`src/rtl/dmem_responder_pkg.sv`:
```
// Shared definitions for the data-memory responder:
// op encoding, FSM states and default geometry.
package dmem_responder_pkg;

  localparam int unsigned DMEM_ADDR_W = 8;
  localparam int unsigned DMEM_DATA_W = 8;
  localparam int unsigned DMEM_DEPTH  = 256;

  typedef enum logic [1:0] {
    RD  = 2'd0,
    WR  = 2'd1,
    INC = 2'd2,
    DEC = 2'd3
  } mem_op_t;

  typedef enum logic [2:0] {
    S_CLEAR,
    S_IDLE,
    S_READ,
    S_MODIFY,
    S_RESP
  } rsp_state_t;

endpackage

```
`src/rtl/dmem_responder_if.sv`:
```
// Request/response channel between the core and the
// data-memory responder.
interface dmem_responder_if
  import dmem_responder_pkg::*;
#(
  parameter int unsigned ADDR_W = DMEM_ADDR_W,
  parameter int unsigned DATA_W = DMEM_DATA_W
);

  logic              req_valid;
  logic              req_ready;
  mem_op_t           req_op;
  logic [ADDR_W-1:0] req_addr;
  logic [DATA_W-1:0] req_wdata;
  logic              rsp_valid;
  logic              rsp_ready;
  logic [DATA_W-1:0] rsp_data;

  modport master (
    output req_valid, req_op, req_addr, req_wdata,
    output rsp_ready,
    input  req_ready, rsp_valid, rsp_data
  );

  modport slave (
    input  req_valid, req_op, req_addr, req_wdata,
    input  rsp_ready,
    output req_ready, rsp_valid, rsp_data
  );

endinterface

```
`src/rtl/dmem_array.sv`:
```
// Single-port tape storage with registered read;
// contents are not reset.
module dmem_array #(
  parameter int unsigned ADDR_W = 8,
  parameter int unsigned DATA_W = 8,
  parameter int unsigned DEPTH  = 256
) (
  input  logic              clk_i,
  input  logic              we_i,
  input  logic [ADDR_W-1:0] addr_i,
  input  logic [DATA_W-1:0] wdata_i,
  output logic [DATA_W-1:0] rdata_o
);

  logic [DATA_W-1:0] mem_q [DEPTH];
  logic [DATA_W-1:0] rdata_q;

  always_ff @(posedge clk_i) begin
    if (we_i) mem_q[addr_i] <= wdata_i;
    rdata_q <= mem_q[addr_i];
  end

  assign rdata_o = rdata_q;

endmodule

```
`src/rtl/dmem_responder.sv`:
```
// Tape responder: clears the array after reset, then
// serves RD/WR/INC/DEC one request at a time.
module dmem_responder
  import dmem_responder_pkg::*;
#(
  parameter int unsigned ADDR_W = DMEM_ADDR_W,
  parameter int unsigned DATA_W = DMEM_DATA_W,
  parameter int unsigned DEPTH  = DMEM_DEPTH
) (
  input  logic            clk,
  input  logic            reset_n,
  dmem_responder_if.slave bus,
  output logic            busy
);

  rsp_state_t        state_q, state_d;
  logic [ADDR_W-1:0] ptr_q, ptr_d;
  mem_op_t           op_q, op_d;
  logic [ADDR_W-1:0] addr_q, addr_d;
  logic [DATA_W-1:0] rsp_data_q, rsp_data_d;

  logic              mem_we;
  logic [ADDR_W-1:0] mem_addr;
  logic [DATA_W-1:0] mem_wdata;
  logic [DATA_W-1:0] mem_rdata;
  logic [DATA_W-1:0] mod_val;

  dmem_array #(
    .ADDR_W (ADDR_W),
    .DATA_W (DATA_W),
    .DEPTH  (DEPTH)
  ) u_array (
    .clk_i   (clk),
    .we_i    (mem_we),
    .addr_i  (mem_addr),
    .wdata_i (mem_wdata),
    .rdata_o (mem_rdata)
  );

  assign mod_val = (op_q == INC)
                 ? mem_rdata + DATA_W'(1)
                 : mem_rdata - DATA_W'(1);

  always_ff @(posedge clk or negedge reset_n) begin
    if (!reset_n) begin
      state_q    <= S_CLEAR;
      ptr_q      <= '0;
      op_q       <= RD;
      addr_q     <= '0;
      rsp_data_q <= '0;
    end else begin
      state_q    <= state_d;
      ptr_q      <= ptr_d;
      op_q       <= op_d;
      addr_q     <= addr_d;
      rsp_data_q <= rsp_data_d;
    end
  end

  always_comb begin
    state_d    = state_q;
    ptr_d      = ptr_q;
    op_d       = op_q;
    addr_d     = addr_q;
    rsp_data_d = rsp_data_q;
    mem_we     = 1'b0;
    mem_addr   = addr_q;
    mem_wdata  = '0;
    unique case (state_q)
      S_CLEAR: begin
        mem_we   = 1'b1;
        mem_addr = ptr_q;
        ptr_d    = ptr_q + ADDR_W'(1);
        if (ptr_q == ADDR_W'(DEPTH - 1)) state_d = S_IDLE;
      end
      S_IDLE: begin
        // read is launched on the accept edge so data is ready in READ
        mem_addr = bus.req_addr;
        if (bus.req_valid) begin
          op_d   = bus.req_op;
          addr_d = bus.req_addr;
          if (bus.req_op == WR) begin
            mem_we     = 1'b1;
            mem_wdata  = bus.req_wdata;
            rsp_data_d = bus.req_wdata;
            state_d    = S_RESP;
          end else begin
            state_d = S_READ;
          end
        end
      end
      S_READ: begin
        if (op_q == RD) begin
          rsp_data_d = mem_rdata;
          state_d    = S_RESP;
        end else begin
          state_d = S_MODIFY;
        end
      end
      S_MODIFY: begin
        mem_we     = 1'b1;
        mem_wdata  = mod_val;
        rsp_data_d = mod_val;
        state_d    = S_RESP;
      end
      S_RESP: begin
        if (bus.rsp_ready) state_d = S_IDLE;
      end
      default: state_d = S_CLEAR;
    endcase
  end

  assign bus.req_ready = (state_q == S_IDLE);
  assign bus.rsp_valid = (state_q == S_RESP);
  assign bus.rsp_data  = rsp_data_q;
  assign busy          = (state_q != S_IDLE);

endmodule

```
`src/flat_wrapper.sv`:
```
// flat-port wrapper written by rule: the top's interface ports become plain ports
module dmem_responder_flat import dmem_responder_pkg::*;
#(
  parameter int unsigned ADDR_W = DMEM_ADDR_W,
  parameter int unsigned DATA_W = DMEM_DATA_W,
  parameter int unsigned DEPTH  = DMEM_DEPTH
)
  (clk, reset_n, busy, bus_req_valid, bus_req_op, bus_req_addr, bus_req_wdata, bus_rsp_ready, bus_req_ready, bus_rsp_valid, bus_rsp_data);
  dmem_responder_if #(.ADDR_W(ADDR_W), .DATA_W(DATA_W)) bus_i ();
  input  logic clk;
  input  logic reset_n;
  output logic busy;
  input wire logic [$bits(bus_i.req_valid)-1:0] bus_req_valid;
  input wire logic [$bits(bus_i.req_op)-1:0] bus_req_op;
  input wire logic [$bits(bus_i.req_addr)-1:0] bus_req_addr;
  input wire logic [$bits(bus_i.req_wdata)-1:0] bus_req_wdata;
  input wire logic [$bits(bus_i.rsp_ready)-1:0] bus_rsp_ready;
  output wire logic [$bits(bus_i.req_ready)-1:0] bus_req_ready;
  output wire logic [$bits(bus_i.rsp_valid)-1:0] bus_rsp_valid;
  output wire logic [$bits(bus_i.rsp_data)-1:0] bus_rsp_data;
  assign bus_i.req_valid = bus_req_valid;
  assign bus_i.req_op = bus_req_op;
  assign bus_i.req_addr = bus_req_addr;
  assign bus_i.req_wdata = bus_req_wdata;
  assign bus_i.rsp_ready = bus_rsp_ready;
  assign bus_req_ready = bus_i.req_ready;
  assign bus_rsp_valid = bus_i.rsp_valid;
  assign bus_rsp_data = bus_i.rsp_data;
  dmem_responder #(.ADDR_W(ADDR_W), .DATA_W(DATA_W), .DEPTH(DEPTH)) u_core (.clk(clk), .reset_n(reset_n), .bus(bus_i), .busy(busy));
endmodule
```
`config.mk`:
```
export PLATFORM = ihp-sg13g2
export DESIGN_NAME = dmem_responder_flat
export DESIGN_NICKNAME = d
export VERILOG_FILES = /design/src/rtl/dmem_responder_pkg.sv /design/src/rtl/dmem_responder_if.sv /design/src/rtl/dmem_array.sv /design/src/rtl/dmem_responder.sv /design/src/flat_wrapper.sv
export SDC_FILE = /design/constraint.sdc
export NUM_CORES = 2
export LEC_CHECK = 0
export ABC_AREA = 0
export BUFFER_PORTS_ARGS = -buffer_cell sg13g2_buf_2
export CAP_MARGIN = 20
export CORE_ASPECT_RATIO = 1.5
export CORE_UTILIZATION = 30
export CTS_BUF_LIST = sg13g2_buf_4
export CTS_CLUSTER_SIZE = 4
export DETAILED_ROUTE_END_ITERATION = 10
export SLEW_MARGIN = 20
export SYNTH_ARGS = -nofsm -noshare
export SYNTH_HDL_FRONTEND = slang
export SYNTH_SLANG_ARGS = --single-unit
```
`constraint.sdc`:
```
create_clock -name clk -period 1.92 [get_ports clk]
set_input_delay 0.096 -clock clk [delete_from_list [all_inputs] [get_ports clk]]
set_output_delay 0.096 -clock clk [all_outputs]
set_load 0.05 [all_outputs]
```
==> key figures <==
Hold path
  – Hold Crit Endpoint: u_core.u_array.mem_q[78][2]
  – Min-delay src: bus_req_wdata[2]
  – Hold Crit Class: input pin to flop
  – Hold Path Depth: 6

Logic synthesis
  – Simple-gate share of the synthesized area: 13.0%
  – Leading area contributor after synthesis: dfrbpq_1
  – Compound-Gate Fraction of Synth Area: 12.0%
  – Post-synthesis mux area share: about a tenth
  – Syn_area_per_cell: 19.9 um2
  – Post-synth top area share: 54.3%
  – Yosys reg bits: 2085
  – Commonest cells post-synth: 2085 x dfrbpq_1, 1434 x nand2_1, 1145 x o21ai_1, 1114 x nor2_1, 1064 x a21oi_1
  – Cells after Synth: ~9500
  – Count leader, synth: dfrbpq_1
  – Seq/Total Area, Yosys: 54.3%
  – Combinational family with the most area after synthesis: simple AND/OR/NAND/NOR gates
  – Xor/xnor cell area share of the yosys netlist: 0.139%
  – Yosys warnings: 1
  – Main area contributors after synthesis: dfrbpq_1 54%, mux4_1 7.5%, buf_8 5.6%
  – Netlist cell types: 39
  – Synth Flop Type: dfrbpq_1
  – Synth Cell Area: 0.188 mm2

Timing
  – Worst Max-Slew Pin Slew: approximately 430 ps
  – Final Cycle Share: 135%
  – Unrepaired setup endpoints after global routing: yes
  – Final setup violation count: between 2000 and 2500
  – Achievable Freq: approximately 0.39 GHz
  – Max-fanout violation count: 8
  – Hold Fails Final Rpt: 0
  – Max-slew headroom: between 80% and 90%
  – Pins Over Slew Limit: 0
  – Final Skew: 70.5 ps
  – Final WS setup: -668 ps
  – Crit path time final: 2590 ps

Power and ir drop
  – Leakage: 26.1 uW
  – Part of the power in the clock network: 15.9%
  – Peak VDD IR: 0.0397 V
  – Comb pwr share: approximately two fifths
  – Sequential fraction of design power: 42.9%
  – Internal power: 122000 uW
  – P_sw: 47400 uW
  – Net Sw Frac: 27.9%
  – Pwr Density: 734 mW/mm2
  – Design Power: ~170000 uW

Clock tree
  – Max Buffers Root-to-Sink: 4
  – Clock-pin slew on the worst setup and hold paths: 40 ps
  – CTS tree: built
  – CTS Buf Count: 659
  – Clock Latency Late Sink: 790 ps
  – Clock root cell: buf_4
  – CTS sink cnt: around 2100
  – H-tree Lvls: 7

Detailed routing
  – DRC violations left: 0
  – Drt first-iter violations: 7156
  – Final WL: 487000 um
  – Drt first pass iters: 5
  – Via Count: 85800
  – Vias per inst: 6.25
  – Routed WL per cell: about 35 um
  – Routed Antenna Nets: 0

Die
  – Tap Count: 0
  – DIE HEIGHT: around 1000 um
  – Core footprint: 0.625 mm2
  – Initial Util: 30.1%
  – I/O pin count: 33
  – # rows: 256
  – Die Wd: 681 um
  – Die area: 0.685 mm2

Placement
  – Placed Area: 0.216 mm2
  – Port buffer count: 32
  – Placed cell count: approximately 13000
  – GPL Wtd Cong: approximately 0.53
  – HPWL Detailed: ~390000 um

Final layout
  – Finished Cell Area: 0.232 mm2
  – FF+latch area: ~0.10 mm2
  – Fin cells: 13700
  – Share of layout cells above drive strength 1: 20.2%
  – Synthesis-to-layout area growth: 23.2%
  – Multi-input logic area: about 0.066 mm2
  – Nets@finish: ~14000
  – Layout fillers: 38500

Global routing
  – Largest net degree at the start of global routing: 17
  – Aggregate global routing overflow: 0
  – Initial antenna violation count: 14
  – Gr usage total: 8.82%
  – First-pass GRT wire length: a little under 700000 um
  – Vias in the first global route: between 80000 and 90000

Setup path
  – Class of the most critical setup path: flop to flop
  – Setup crit end kind: flop
  – Worst R2R End: u_core.u_array.rdata_o[0]
  – Reg-to-reg setup timing slack: -670 ps
  – Data required time at the worst endpoint: 2580 ps
  – Worst-path fanout max: 5
  – Crit start category: flop
  – Arrival time worst endpoint: 3250 ps
  – R2R depth: 14
  – Critical R2R Launch: u_core.state_q[0]

Run status
  – Failing checks: fanout limit, setup timing
  – Status: finished, violations left

Job
  – Total of max-cap violations: 0
==> sequential cells by signal, summed over array words and instances, names as in the netlist <==
signal and count:
u_core.addr_q 8, u_core.state_q 3, u_core.u_array.mem_q 2048, u_core.bus.rsp_data 8
u_core.ptr_q 8, u_core.op_q 2, u_core.u_array.rdata_o 8
==> critical path: stages, from the launching register on <==
cell and delay [ps]:
dfrbpq_2 200, mux2_1 180, mux2_2 210, buf_16 120, buf_4 120, buf_2 110, buf_4 110, mux4_1 240
nand2_1 60, nand4_1 120, buf_4 150, nand4_1 140, nor4_2 410, buf_4 210, or4_1 70
==> stage by stage <==
stage	worst slack, ps	util (%)	setup TNS (ps)	hold WS, ps
floorplan	23.6	-	0	193
global placement	-1120	34.6	-622410	269
detailed placement	-1350	34.6	-646210	275
CTS	-669	36.7	-584600	13.9
global route	-795	37.0	-686580	15.4
finish	-668	37.0	-436080	234
==> layout make-up <==
type	instances	share of cell area, %
flip-flops and latches	2085	44.1
multi-input cells	6183	28.5
repair buffers	2544	15.9
tie cells	2056	6.44
clock buffers	777	4.87
inverters	88	0.208
diodes	3	0.00705
clock inverters	2	0.00548
==> logic make-up after synthesis <==
kind of cell / Yosys count
mux: 601
compound gates: 2423
xor+xnor: 18
flops: 2085
buf+inv: 1203
simple gates: 3141
other cells: 1
==> layer usage <==
layer / GRT usage [%] / wire length [um]
Metal3: 10.9 / 167000
Metal4: 1.41 / 51000
Metal5: 0 / 364
Metal2: 24.2 / 268000
==> cells in the final DEF (no fill, tap or decap), drive strengths merged <==
cell type,instances
a21o,17
a21oi,1064
a221oi,33
a22oi,164
and2,28
and3,14
and4,12
antennanp,3
buf,3264
dfrbpq,2085
dlygate4sd3,57
inv,90
mux2,233
mux4,368
nand2,1504
nand2b,70
nand3,193
nand3b,3
nand4,56
nor2,1177
nor2b,18
nor3,35
nor4,14
o21ai,1145
or2,8
or3,2
or4,7
tiehi,2056
xnor2,14
xor2,4
==> power by group through the flow <==
stage | clock, uW | sequential [uW] | combinational (uW)
after floorplan | 0 | 72600 | 41000
after global placement | 0 | 73400 | 65000
after detailed placement | 0 | 73600 | 65500
after CTS | 26700 | 72900 | 67900
after global routing | 28900 | 73400 | 73300
final | 27100 | 73000 | 69900
==> worst max-delay path by stage <==
| stage | from | slack (ps) | endpoint | depth (start not counted) |
|---|---|---|---|---|
| 2_1_floorplan | u_core.state_q[1] | 20 | u_core.u_array.rdata_o[4] | 15 |
| 3_3_place_gp | u_core.state_q[0] | -1120 | u_core.u_array.rdata_o[0] | 14 |
| 5_1_grt | u_core.state_q[2] | -800 | u_core.u_array.rdata_o[0] | 16 |
| 3_5_place_dp | u_core.state_q[0] | -1350 | u_core.u_array.rdata_o[0] | 15 |
| 6_report | u_core.state_q[0] | -670 | u_core.u_array.rdata_o[0] | 14 |
| 4_1_cts | u_core.state_q[0] | -670 | u_core.u_array.rdata_o[0] | 15 |
==> what timing repair did <==
item / 4_1_cts / 5_1_grt
endpoints found under the setup margin: 2058 / 2059
hold buffers: 54 / 3
gates cloned: 0 / 0
endpoints found under the hold margin: 704 / 2
setup buffers: 50 / 47
pin swaps: 71 / 89
resized for setup: 151 / 243
Note: power is estimated with default switching activity, not from simulation.
